--- src/rtl/mem_port_arbiter.sv ---
// ============================================================================
// Module      : mem_port_arbiter
// Description : Shares one memory port between instruction fetch and data
//               access, data-side priority with fetch starvation guard and
//               a watchdog that force-completes stuck accesses.
// Revision    : 1.0 - initial release
// ============================================================================
`default_nettype none

module mem_port_arbiter #(
    parameter int STARVE_LIMIT = 4,
    parameter int TIMEOUT      = 255
) (
    input  logic        clk,
    input  logic        reset,
    input  logic        i_req,
    input  logic [31:0] i_addr,
    output logic        i_valid,
    output logic [31:0] i_rdata,
    input  logic        d_req,
    input  logic        d_we,
    input  logic [31:0] d_addr,
    input  logic [31:0] d_wdata,
    input  logic [3:0]  d_wstrb,
    output logic        d_valid,
    output logic [31:0] d_rdata,
    output logic        m_req,
    output logic        m_we,
    output logic [31:0] m_addr,
    output logic [31:0] m_wdata,
    output logic [3:0]  m_wstrb,
    input  logic        m_ready,
    input  logic [31:0] m_rdata,
    output logic        stall_if,
    output logic        stall_mem,
    output logic        err
);

    localparam int c_sw = $clog2(STARVE_LIMIT + 1);
    localparam int c_tw = $clog2(TIMEOUT + 1);
    localparam logic [c_sw-1:0] c_starve_max = c_sw'(STARVE_LIMIT);
    localparam logic [c_tw-1:0] c_tmo_max    = c_tw'(TIMEOUT);

    typedef enum logic [1:0] {
        IDLE   = 2'd0,
        BUSY_I = 2'd1,
        BUSY_D = 2'd2
    } state_t;

    state_t          state_q, state_d;
    logic            m_req_q, m_req_d;
    logic            m_we_q, m_we_d;
    logic [31:0]     m_addr_q, m_addr_d;
    logic [31:0]     m_wdata_q, m_wdata_d;
    logic [3:0]      m_wstrb_q, m_wstrb_d;
    logic            err_q, err_d;
    logic [c_sw-1:0] starve_q, starve_d;
    logic [c_tw-1:0] tmo_q, tmo_d;

    logic w_busy, w_tmo_hit, w_done, w_arb;
    logic w_i_cand, w_d_cand, w_grant_i, w_grant_d;

    always_comb begin
        w_busy    = (state_q != IDLE);
        w_tmo_hit = w_busy && !m_ready && (tmo_q == c_tmo_max);
        w_done    = w_busy && (m_ready || w_tmo_hit);
        w_arb     = !w_busy || w_done;
        // The side that is completing this cycle cannot win the next grant.
        w_i_cand  = w_arb && i_req && (state_q != BUSY_I);
        w_d_cand  = w_arb && d_req && (state_q != BUSY_D);
        w_grant_d = w_d_cand && !(w_i_cand && (starve_q == c_starve_max));
        w_grant_i = w_i_cand && !w_grant_d;

        state_d   = state_q;
        m_req_d   = m_req_q;
        m_we_d    = m_we_q;
        m_addr_d  = m_addr_q;
        m_wdata_d = m_wdata_q;
        m_wstrb_d = m_wstrb_q;
        tmo_d     = tmo_q;
        err_d     = err_q | w_tmo_hit;
        starve_d  = starve_q;

        if (w_grant_d) begin
            state_d   = BUSY_D;
            m_req_d   = 1'b1;
            m_we_d    = d_we;
            m_addr_d  = d_addr;
            m_wdata_d = d_wdata;
            m_wstrb_d = d_we ? d_wstrb : 4'b0000;
            tmo_d     = '0;
        end else if (w_grant_i) begin
            state_d   = BUSY_I;
            m_req_d   = 1'b1;
            m_we_d    = 1'b0;
            m_addr_d  = i_addr;
            m_wdata_d = '0;
            m_wstrb_d = 4'b0000;
            tmo_d     = '0;
        end else if (w_done) begin
            state_d   = IDLE;
            m_req_d   = 1'b0;
            m_we_d    = 1'b0;
            m_wstrb_d = 4'b0000;
        end else if (w_busy) begin
            tmo_d     = tmo_q + c_tw'(1);
        end

        if (!i_req || w_grant_i) begin
            starve_d = '0;
        end else if (w_grant_d && (starve_q != c_starve_max)) begin
            starve_d = starve_q + c_sw'(1);
        end
    end

    always_ff @(posedge clk) begin
        if (reset) begin
            state_q   <= IDLE;
            m_req_q   <= 1'b0;
            m_we_q    <= 1'b0;
            m_addr_q  <= '0;
            m_wdata_q <= '0;
            m_wstrb_q <= 4'b0000;
            err_q     <= 1'b0;
            starve_q  <= '0;
            tmo_q     <= '0;
        end else begin
            state_q   <= state_d;
            m_req_q   <= m_req_d;
            m_we_q    <= m_we_d;
            m_addr_q  <= m_addr_d;
            m_wdata_q <= m_wdata_d;
            m_wstrb_q <= m_wstrb_d;
            err_q     <= err_d;
            starve_q  <= starve_d;
            tmo_q     <= tmo_d;
        end
    end

    // A forced completion returns zero data rather than whatever is on m_rdata.
    assign i_valid   = w_done && (state_q == BUSY_I);
    assign d_valid   = w_done && (state_q == BUSY_D);
    assign i_rdata   = (i_valid && m_ready) ? m_rdata : '0;
    assign d_rdata   = (d_valid && m_ready) ? m_rdata : '0;
    assign stall_if  = i_req & ~i_valid;
    assign stall_mem = d_req & ~d_valid;
    assign m_req     = m_req_q;
    assign m_we      = m_we_q;
    assign m_addr    = m_addr_q;
    assign m_wdata   = m_wdata_q;
    assign m_wstrb   = m_wstrb_q;
    assign err       = err_q;

endmodule

`default_nettype wire

--- config.mk ---
export PLATFORM = asap7
export DESIGN_NAME = mem_port_arbiter
export DESIGN_NICKNAME = d
export VERILOG_FILES = /design/src/rtl/mem_port_arbiter.sv
export SDC_FILE = /design/constraint.sdc
export NUM_CORES = 1
export LEC_CHECK = 0
export BUFFER_PORTS_ARGS = -buffer_cell BUFx2_ASAP7_75t_R
export CORE_MARGIN = 1.2
export CORE_UTILIZATION = 45
export CORNER = TC
export CTS_BUF_LIST = BUFx4_ASAP7_75t_R BUFx8_ASAP7_75t_R
export DETAILED_ROUTE_END_ITERATION = 16
export GPL_TIMING_DRIVEN = 0
export PLACE_DENSITY_LB_ADDON = 0.1
export REMOVE_ABC_BUFFERS = 1
export SYNTH_ARGS = -nofsm -noshare
export SYNTH_HDL_FRONTEND = slang
export SYNTH_SLANG_ARGS = --single-unit
--- constraint.sdc ---
# times in ps, capacitances in fF
create_clock -name clk -period 481 [get_ports clk]
set_input_delay 48.1 -clock clk [delete_from_list [all_inputs] [get_ports clk]]
set_output_delay 48.1 -clock clk [all_outputs]
set_load 1 [all_outputs]
Word level (Yosys, flattened, before mapping) --
Cells that the tools add are included.
Cells by class: add/sub/neg operators 2, equality and inequality tests 7, muxes and demuxes 18, bitwise logic cells 6, reduce and logical (&&, ||, !) cells 31
Operators by type and width (count):
- 32-bit 2-to-1 mux | 6
- 4-bit 2-to-1 mux | 4
- 1-bit logical AND | 15
- 8-bit by 1-bit adder with 8-bit output (second input constant) | 1
- 8-bit == test (second input constant) | 1
- 2-bit 2-to-1 mux | 3
- 2-bit nonzero test | 3
- 1-bit zero test | 5
- 1-bit 2-to-1 mux | 5
- 2-bit OR reduction | 2
- 3-bit by 1-bit adder with 3-bit output (second input constant) | 1
- 3-bit == test (second input constant) | 1
- 1-bit logical OR | 3
- 3-bit != test (second input constant) | 1
- 1-bit inverter | 3
- 3-bit nonzero test | 1
- 3-bit OR reduction | 1
- 1-bit bitwise AND | 2
- 2-bit by 1-bit == test with 1-bit output (second input constant) | 1
- 2-bit == test (second input constant) | 1
- 2-bit by 1-bit != test with 1-bit output (second input constant) | 1
- 2-bit != test (second input constant) | 1
- 2-bit AND reduction | 1
- 1-bit OR | 1
Storage, ports and cells: register bits after elaboration 84, input bits 138, output and inout bits 139, logic and storage cells 74

Longest topological paths before layout --
Gate-level depths: netlist of the first run.
depth in word-level cells 15, gate-level depth with buffers 8

Least setup slack after synthesis of the first run --
No wires, ideal clock.
kind flip-flop to flip-flop, start point register tmo_q[5], end point register m_addr_q[30], in the netlist m_addr[30], data arrival time 261.1 ps, setup slack 202.5 ps, cell stages (with the launch flop) 8, path through DFFHQNx1 > OR4x1 > OAI21x1 > OA211x2 > BUFx3 > BUFx3 > AO21x1 > OA21x2
Between the ends: cells in the longest elaborated chain, start to end 13
Ends and longest elaborated chain:
- start: declaration | line 58 | logic [c_tw-1:0] tmo_q, tmo_d;
- start signal: assignment | line 136 | tmo_q <= tmo_d;
- 8-bit == test * | line 65 | w_tmo_hit = w_busy && !m_ready && (tmo_q == c_tmo_max);
- 1-bit logical AND * | line 65
- 1-bit logical OR * | line 66 | w_done = w_busy && (m_ready || w_tmo_hit);
- 1-bit logical AND * | line 66
- 1-bit logical OR * | line 67 | w_arb = !w_busy || w_done;
- 1-bit logical AND (2 in series) | line 69 | w_i_cand = w_arb && i_req && (state_q != BUSY_I);
- 1-bit logical AND | line 71 | w_grant_d = w_d_cand && !(w_i_cand && (starve_q == c_starve_max));
- 1-bit zero test | line 71
- 1-bit logical AND | line 71
- 1-bit zero test | line 72 | w_grant_i = w_i_cand && !w_grant_d;
- 1-bit logical AND | line 72
- 2-bit nonzero test (no line)
- end signal: assignment | line 131 | m_addr_q <= m_addr_d;
- end: declaration | line 53 | logic [31:0] m_addr_q, m_addr_d;
Mark *: on every way between the ends. The rest lies on a longest branch, timed or not. A chain may end at the register's enable or synchronous reset.

Worst setup path in the final report of the first run --
start point register state_q[0], end point output port i_rdata[2]
Between the ends: cells in the longest elaborated chain, start to end 8
Ends and longest elaborated chain:
- start: declaration | line 50 | state_t state_q, state_d;
- start signal: assignment | line 128 | state_q <= state_d;
- 2-bit nonzero test | line 64 | w_busy = (state_q != IDLE);
- 1-bit logical AND (2 in series) | line 65
- 1-bit logical OR | line 66
- 1-bit logical AND | line 66
- 1-bit logical AND * | line 141 | assign i_valid = w_done && (state_q == BUSY_I);
- 1-bit logical AND * | line 143 | assign i_rdata = (i_valid && m_ready) ? m_rdata : '0;
- 32-bit 2-to-1 mux * | line 143
- end: declaration | line 19 | output logic [31:0] i_rdata,
Marks and branches as above.

==> flow_summary_export.csv, run 1 <==
group,metric,value,unit
clocking,clock-sinks,84,
clocking,cts_hold_buffers,1,
detailed_routing,num_vias,5517,
place,portBuffers,276,
power_and_ir_drop,pwr-share-seq,0.467,
synth,synth_top_cell_area_share,0.4010,
setup_path,start_kind,"register",
detailed_routing,route.m3.wl,708,um
die,core_area,131.0,sq um
setup_path,cp.required,433,ps
detailed_routing,vias_per_cell,6.349,
sta,fin_ws,66.12,ps
synth,yosysUniqueCellTypes,28,
layout,layout-area-overhead-vs-synth,37.49,%
setup_path,critical_path_class,"reg -> out",
sta,period_minus_slack,414.9,ps
sta,final_max_slew_viol_count,0,
layout,layout.cells.non_filler,869,
die,std_cell_rows,42,
worst_hold_path,hold_path.class,"in -> reg",
detailed_routing,ant_nets,0,
power_and_ir_drop,vdd_ir_drop_max,2406,uV
flow_run,max_cap_viol_count,0,
clocking,cts_buffer_depth,2,
die,start_util,0.4662,
setup_path,end_kind,"output port",
power_and_ir_drop,p_per_area,6029,mW/mm^2
die,die_w,14.05,um
synth,ys_seq_elements,84,
sta,final.period_utilization,0.8625,
sta,rsz0062_at_grt,"no",
place,dp.cells,826,
detailed_routing,post_drt_wl_per_cell,1.941,um
synth,syn-cell-area,61.09,sq um
power_and_ir_drop,p_sw,146.1,uW
power_and_ir_drop,power.total,506.4,uW
synth,yosys-top-cells-area,"DFFHQNx1 (40%), AND2x2 (15%), OA21x2 (11%)",
power_and_ir_drop,pwr-share-clk,0.236,
setup_path,crit_arrival,367,ps
synth,synth_area_per_cell,0.1215,sq um
global_route,grt-ovfl-total,0,
power_and_ir_drop,internal-power,360.2,uW
detailed_routing,wl_m2,581,um
sta,fmax,2410,MHz
layout,n_antenna_cell,0,
power_and_ir_drop,comb_power_share,0.297,
synth,yosysMostFrequentCell,"AND2x2",
clocking,clock-root-buffer,"BUFx4",
power_and_ir_drop,swShare,0.2886,
sta,hold_viol_final,0,
clocking,htree_num_levels,3,
die,ios,277,
clocking,cts_setup_buffers,0,
detailed_routing,m4WireLength,240,um
global_route,grt_pass1_wl,2526,um
global_route,grt_util_all_layers,0.09874,
clocking,cts-resized-gates,0,
layout,final_nets,918,
sta,fin_worst_skew,4.646,ps
sta,setup_viol,0,
status,status,"finished, final reports clean",
sta,finalSetupTns,0,ps
clocking,clock_latency,65,ps
layout,drive_above_1_share,0.6408,
clocking,cts_tree,"done",
clocking,clk_pin_slew,26,ps
place,dp_hpwl,1281,um
sta,tightest_slew,278.4,ps
place,place.gp.congestion,0.5635,
clocking,numCtsBuffers,9,
sta,slew-limit-headroom,0.1300,
synth,synth_common_cells,"AND2x2 (104), DFFHQNx1 (84), INVx1 (81)",
die,die_h,14.05,um
synth,yosysTopAreaCell,"DFFHQNx1",
synth,synth_ff_type,"DFFHQNx1",
place,pre_cts_ws,107.7,ps
synth,async_reset_ff_frac,0,
detailed_routing,post-route-drc-count,0,
detailed_routing,wl,1687,um
detailed_routing,drt_first_pass_iters,5,
global_route,grt_pass1_vias,5255,
die,die-area,197.4,sq um
setup_path,crit_fanout,32,
synth,postSynthCellCount,503,
global_route,grt_max_degree,71,
power_and_ir_drop,power.static_leakage,80.46,nW
detailed_routing,drt_iter0_drc,111,
synth,yosys_warnings,1,
synth,yosysSeqAreaShare,0.4010,
==> kinds of logic (layout without fill, tap and decap cells) <==
group,Yosys count,count (layout),synth area share
XOR/XNOR,3,3,0.007876
flip-flops,84,84,0.4010
AO/OA/AOI/OAI,158,158,0.2714
buffers and inverters,120,402,0.1200
AND/OR/NAND/NOR,138,138,0.1998
==> layout by cell type (no fill, tap or decap) <==
cell type,count
INVx2,4
INVx3,1
AOI21x1,4
INVx1,80
XOR2x2,2
AND4x1,1
AND2x4,1
OR4x1,4
BUFx16f,1
XNOR2x2,1
INVx6,1
AO221x1,1
OAI21x1,4
OA21x2,68
BUFx8,1
INVx5,1
BUFx2,303
AOI211x1,1
AND3x1,18
BUFx4,9
AO21x1,38
OA211x2,1
AO32x1,37
NOR2x1,2
AND2x2,104
AO21x2,1
BUFx12f,1
OR3x1,5
AO211x2,1
AO33x2,2
NAND2x1,3
DFFHQNx1,84
==> worst max-delay path: stages, from the launching register on <==
cell	delay [ps]
DFFHQNx1	81
INVx1	37
AND3x1	108
AND2x2	46
BUFx2	21
==> power by group through the flow <==
stage	Combinational (mW)	Sequential, mW	Clock [mW]
2_1_floorplan	0.0916	0.244	0
3_3_place_gp	0.146	0.245	0
3_5_place_dp	0.147	0.245	0
4_1_cts	0.148	0.236	0.122
5_1_grt	0.158	0.237	0.128
6_report	0.150	0.236	0.120
==> routing by layer <==
layer,track usage,share of wire,vias up
M1,-,-,2222
M6,0,0,0
M2,0.1980,0.34,2681
M5,0.05622,0.093,2
M4,0.05603,0.14,161
M3,0.1800,0.42,451
M7,0,0,-
==> area by class of cell <==
cell class | count | area [sq um]
Multi-Input combinational cell | 299 | 29.26
Clock inverter | 6 | 0.4666
Inverter | 81 | 3.558
Clock buffer | 10 | 1.094
Tap cell | 84 | 2.449
Fill cell | 704 | 47.05
Timing Repair Buffer | 305 | 22.67
Sequential cell | 84 | 24.49
==> sequential cells by signal, indices dropped and copies added (netlist names) <==
name / flops
m_req: 1
m_we: 1
state_q: 2
err: 1
m_addr: 32
starve_q: 3
m_wdata: 32
m_wstrb: 4
tmo_q: 8
==> final timing paths <==
check	from	endpoint	slack [ps]	cells after the start
worst max-delay path	state_q[0]	i_rdata[2]	66	4
worst min-delay path	d_wdata[8]	m_wdata[8]	5	2
worst max register to register	tmo_q[0]	m_addr[4]	94	5
worst min register to register	err	err	53	1
==> through the flow <==
stage	utilization	hold slack, ps	instance area (sq um)
6_report	0.6410	4.709	84.00
5_1_grt	0.6410	0.02391	84.00
4_1_cts	0.6265	0.6424	82.10
3_5_place_dp	0.6140	54.21	80.47
3_3_place_gp	0.6095	53.10	79.87
2_1_floorplan	-	42.81	57.30
(Power assumes the default switching activity.)
==> inputs of run 2 (changes only) <==
--- a/config.mk
+++ b/config.mk
@@ -5,14 +5,14 @@
 export SDC_FILE = /design/constraint.sdc
 export NUM_CORES = 1
 export LEC_CHECK = 0
-export BUFFER_PORTS_ARGS = -buffer_cell BUFx2_ASAP7_75t_R
 export CORE_MARGIN = 1.2
 export CORE_UTILIZATION = 45
 export CORNER = TC
 export CTS_BUF_LIST = BUFx4_ASAP7_75t_R BUFx8_ASAP7_75t_R
 export DETAILED_ROUTE_END_ITERATION = 16
+export DONT_BUFFER_PORTS = 1
 export GPL_TIMING_DRIVEN = 0
-export PLACE_DENSITY_LB_ADDON = 0.1
+export PLACE_DENSITY = 0.61
 export REMOVE_ABC_BUFFERS = 1
 export SYNTH_ARGS = -nofsm -noshare
 export SYNTH_HDL_FRONTEND = slang
==> flow_summary_export.csv, run 2 (synthesized netlist as in run 1, its figures left out) <==
group,metric,value,unit
clocking,numCtsBuffers,9,
place,dp.cells,549,
setup_path,critical_path_class,"reg -> out",
status,status,"finished, final reports clean",
clocking,cts_tree,"done",
setup_path,cp.required,433,ps
setup_path,reg2reg_to,"m_addr[23]",
setup_path,reg2reg_from,"tmo_q[5]",
global_route,grt_max_degree,71,
die,std_cell_rows,42,
detailed_routing,route.m3.wl,559,um
setup_path,cp-endpoint,"d_rdata[17]",
detailed_routing,drt_first_pass_iters,4,
clocking,cts_setup_buffers,0,
sta,fin_worst_skew,3.546,ps
setup_path,crit_arrival,338,ps
layout,finalInstanceArea,65.55,sq um
worst_hold_path,hold_path.class,"in -> reg",
power_and_ir_drop,p_per_area,7111,mW/mm^2
setup_path,reg2reg_depth,5,
clocking,cts_buffer_depth,2,
detailed_routing,drt_iter0_drc,105,
power_and_ir_drop,internal-power,333.8,uW
global_route,grt_pass1_vias,4357,
clocking,cts_hold_buffers,40,
sta,finalSetupTns,0,ps
clocking,clk_pin_slew,26,ps
place,dpl-instance-area,60.08,sq um
detailed_routing,ant_nets,0,
sta,tightest_slew,272.6,ps
layout,final_util,0.5002,
power_and_ir_drop,power.total,466.1,uW
layout,final_common_cell,"AND2x2",
setup_path,regToRegSetupSlack,95,ps
power_and_ir_drop,swShare,0.2838,
layout,seqCellArea,24.49,sq um
setup_path,end_kind,"output port",
global_route,grt-ovfl-total,0,
power_and_ir_drop,power.static_leakage,57.23,nW
power_and_ir_drop,vdd_ir_drop_max,2090,uV
place,portBuffers,0,
clocking,cts-resized-gates,0,
detailed_routing,wl,1482,um
sta,setup_viol,0,
detailed_routing,post_drt_wl_per_cell,2.394,um
detailed_routing,num_vias,4622,
die,die_w,14.05,um
layout,final_nets,668,
die,start_util,0.4662,
layout,drive_above_1_share,0.4729,
power_and_ir_drop,p_sw,132.3,uW
layout,n_antenna_cell,0,
clocking,clock_latency,63,ps
sta,hold_viol_final,0,
die,die_h,14.05,um
place,place.gp.congestion,0.5424,
die,core_area,131.0,sq um
layout,multi_input_area,29.26,sq um
detailed_routing,wl_m2,509,um
setup_path,crit_path_start,"state_q[1]",
flow_run,max_cap_viol_count,0,
layout,layout-area-overhead-vs-synth,7.303,%
sta,period_minus_slack,386.5,ps
die,die-area,197.4,sq um
place,pre_cts_ws,112.4,ps
sta,whs,4.067,ps
place,dp_hpwl,1072,um
power_and_ir_drop,pwr-share-clk,0.254,
sta,fin_ws,94.55,ps
power_and_ir_drop,pwr-share-seq,0.507,
sta,slew-limit-headroom,0.1480,
global_route,grt_util_all_layers,0.08509,
setup_path,crit_fanout,32,
detailed_routing,vias_per_cell,7.467,
detailed_routing,post-route-drc-count,0,
sta,final.period_utilization,0.8034,
setup_path,start_kind,"register",
power_and_ir_drop,comb_power_share,0.239,
clocking,clock-sinks,84,
sta,rsz0062_at_grt,"no",
layout,nFillCells,678,
layout,layout.cells.non_filler,619,
layout,final_cell_mix,"AND2x2 (104), DFFHQNx1 (84), INVx1 (80)",
die,ios,277,
sta,fmax,2588,MHz
global_route,grt_pass1_wl,2132,um
detailed_routing,m4WireLength,238,um
clocking,htree_num_levels,3,
clocking,clock-root-buffer,"BUFx4",
sta,final_max_slew_viol_count,0,
## run 2: worst min path at each step
stage / start / end / depth (start not counted)
floorplan: reset / err / 1
global placement: reset / err / 1
detailed placement: reset / err / 1
CTS: d_wdata[5] / m_wdata[5] / 2
global route: d_wdata[7] / m_wdata[7] / 2
finish: d_wdata[25] / m_wdata[25] / 2
## run 2: metal layers
metal,global-route usage,vias to the layer above
M1,-,1722
M5,0.05496,2
M3,0.1415,456
M2,0.1714,2271
M6,0,0
M7,0,-
M4,0.05885,171
## run 2: area by class of cell
class                           count  area share
Multi-Input combinational cell    299      0.4464
Timing Repair Buffer               55     0.06495
Clock buffer                       12     0.01868
Tap cell                           84     0.03737
Sequential cell                    84      0.3737
Clock inverter                      4    0.004671
Inverter                           81     0.05427
## run 2: power groups by stage
| stage | combinational, mW | sequential (mW) | clock (mW) |
|---|---|---|---|
| 2_1_floorplan | 0.0916 | 0.244 | 0 |
| 3_3_place_gp | 0.105 | 0.245 | 0 |
| 3_5_place_dp | 0.104 | 0.245 | 0 |
| 4_1_cts | 0.110 | 0.236 | 0.122 |
| 5_1_grt | 0.117 | 0.237 | 0.128 |
| 6_report | 0.112 | 0.236 | 0.118 |
## run 2: worst max-delay path, cell delays in order, from the launching register on
cell and delay (ps):
DFFHQNx1 80, INVx1 35, AND3x1 106, AND2x2 47
==> inputs of run 3 (changes only) <==
--- a/config.mk
+++ b/config.mk
@@ -12,7 +12,7 @@
 export DETAILED_ROUTE_END_ITERATION = 16
 export DONT_BUFFER_PORTS = 1
 export GPL_TIMING_DRIVEN = 0
-export PLACE_DENSITY = 0.61
+export PLACE_DENSITY = 0.63
 export REMOVE_ABC_BUFFERS = 1
 export SYNTH_ARGS = -nofsm -noshare
 export SYNTH_HDL_FRONTEND = slang
==> constraint.sdc (replaced) <==
# times in ps, capacitances in fF
create_clock -name clk -period 355 [get_ports clk]
set_input_delay 35.5 -clock clk [delete_from_list [all_inputs] [get_ports clk]]
set_output_delay 35.5 -clock clk [all_outputs]
set_load 1 [all_outputs]
==> flow_summary_export.csv, run 3 (synthesized netlist as in run 1, its figures left out) <==
group,metric,value,unit
status,status,"finished, final reports clean",
sta,hold_viol_final,0,
worst_hold_path,holdPathEnd,"state_q[0]",
detailed_routing,post_drt_wl_per_cell,2.374,um
setup_path,end_kind,"output port",
setup_path,crit_path_start,"tmo_q[0]",
setup_path,reg2reg_to,"starve_q[2]",
clocking,cts_buffer_depth,2,
die,start_util,0.4662,
layout,final_cell_mix,"BUFx2 (145), AND2x2 (104), DFFHQNx1 (82)",
setup_path,reg2reg_depth,5,
setup_path,cp.required,320,ps
clocking,clock-sinks,84,
detailed_routing,wl,1719,um
worst_hold_path,hp-start,"i_req",
layout,drive_above_1_share,0.5641,
sta,final_max_slew_viol_count,0,
sta,rsz0062_at_grt,"no",
place,portBuffers,0,
sta,setup_viol,0,
global_route,grt_max_degree,39,
power_and_ir_drop,p_per_area,9171,mW/mm^2
sta,fmax,2945,MHz
place,dp_hpwl,1092,um
setup_path,path_buf_inv,0,
die,ios,277,
clocking,cts_tree,"done",
die,std_cell_rows,42,
detailed_routing,drt_iter0_drc,105,
sta,tightest_slew,151.4,ps
clocking,clock_latency,65,ps
setup_path,cp_slowest_stage_delay,62,ps
sta,slew-limit-headroom,0.5268,
detailed_routing,drt_first_pass_iters,4,
die,die-area,197.4,sq um
detailed_routing,post-route-drc-count,0,
clocking,numCtsBuffers,9,
global_route,grt_util_all_layers,0.09272,
layout,n_antenna_cell,0,
setup_path,critical_path_class,"reg -> out",
power_and_ir_drop,power.static_leakage,67.18,nW
global_route,grt_pass1_wl,2324,um
setup_path,crit_arrival,304,ps
die,die_h,14.05,um
setup_path,critPathSlowestCell,"DFFHQNx1",
setup_path,crit_family,"simple AND/OR/NAND/NOR gates",
global_route,grt-ovfl-total,0,
layout,final_common_cell,"BUFx2",
layout,final_nets,774,
detailed_routing,vias_per_cell,7.094,
layout,nFillCells,633,
flow_run,max_cap_viol_count,0,
clocking,clock-root-buffer,"BUFx4",
clocking,clk_pin_slew,27,ps
setup_path,start_kind,"register",
layout,final_util,0.5646,
worst_hold_path,whs_path_depth,3,
sta,fin_worst_skew,4.358,ps
place,place.gp.congestion,0.5256,
layout,layout-area-overhead-vs-synth,21.12,%
setup_path,reg2reg_from,"tmo_q[0]",
die,core_area,131.0,sq um
detailed_routing,num_vias,5136,
detailed_routing,ant_nets,0,
setup_path,crit_chain,"OR4x1 > OR3x1 > NAND2x1 > AND3x1 > NOR2x1",
die,die_w,14.05,um
sta,finalSetupTns,0,ps
global_route,grt_pass1_vias,4793,
sta,final.period_utilization,0.9564,
power_and_ir_drop,power.total,678.6,uW
power_and_ir_drop,vdd_ir_drop_max,3693,uV
setup_path,crit_fanout,5,
sta,period_minus_slack,339.5,ps
setup_path,regToRegSetupSlack,22,ps
worst_hold_path,hold_path.class,"in -> reg",
clocking,htree_num_levels,3,
==> run 3: cell types whose count changed in the layout (fill, tap and decap cells not counted), moves of 2 or more <==
cell | before | now
DFFHQNx1 | 84 | 82
BUFx3 | 0 | 10
BUFx2 | 54 | 145
DFFHQNx2 | 0 | 2
OA211x2 | 1 | 3
BUFx4 | 12 | 9
AND3x1 | 18 | 16
BUFx8 | 0 | 3
AND3x2 | 0 | 2
==> run 3: metrics by stage <==
stage                     std cells  worst slack, ps  instance area, sq um  hold slack (ps)
final                           724            15.48                 73.99            6.162
after global routing            724           0.7323                 73.99            2.634
after CTS                       680            1.670                 70.52           -10.57
after detailed placement        550           -14.75                 60.35            31.79
after global placement          548           -41.22                 59.75            31.39
after floorplan                 464            25.83                 57.30            30.21
==> run 3: final cells by class <==
| class | count | area, sq um | area share |
|---|---|---|---|
| repair buffers | 157 | 12.03 | 0.1626 |
| inverters | 81 | 3.558 | 0.04808 |
| multi-input cells | 303 | 29.74 | 0.4020 |
| clock inverters | 3 | 0.2479 | 0.003350 |
| flip-flops and latches | 84 | 24.52 | 0.3314 |
| well taps | 84 | 2.449 | 0.03310 |
| clock buffers | 12 | 1.443 | 0.01951 |
==> run 3: timing repair <==
action / in CTS / in global routing
cloned: 1 / 3
setup buffers: 0 / 10
hold buffers: 114 / 31
pin swaps: 2 / 4
endpoints found under the hold margin: 76 / 31
resized for setup: 3 / 2
endpoints found under the setup margin: 97 / 67
==> run 3: worst max-delay path by stage <==
| stage | end | slack (ps) | depth (start not counted) |
|---|---|---|---|
| after floorplan | starve_q[2] | 26 | 4 |
| after global placement | starve_q[2] | -41 | 4 |
| after detailed placement | m_addr[2] | -15 | 5 |
| after CTS | m_wdata[12] | 2 | 5 |
| after global routing | stall_mem | 0.7 | 5 |
| final | stall_mem | 15 | 5 |
==> run 3: layer usage <==
metal  wire length (um)  global-route usage  part of all wire  up-vias
M1                    -                   -                 -     1943
M2                  540              0.1793              0.31     2534
M3                  731              0.1672              0.43      496
M4                  272             0.05985              0.16      160
M5                  169             0.05538             0.098        3
M6                    4                   0            0.0023        0
M7                    0                   0                 0        -
==> run 3: tightest hold or removal path, delay by kind of cell <==
family	cells	cell delay, ps
AOI/OAI and AO/OA	2	38
and+or+nand+nor	1	16
==> run 3: report_power, final <==
| group | internal (mW) | switching (mW) | leakage, nW | total (mW) |
|---|---|---|---|---|
| clock network | 0.0779 | 0.0967 | 2.07 | 0.175 |
| logic | 0.0967 | 0.0874 | 46.2 | 0.184 |
| registers | 0.312 | 0.00767 | 18.9 | 0.320 |
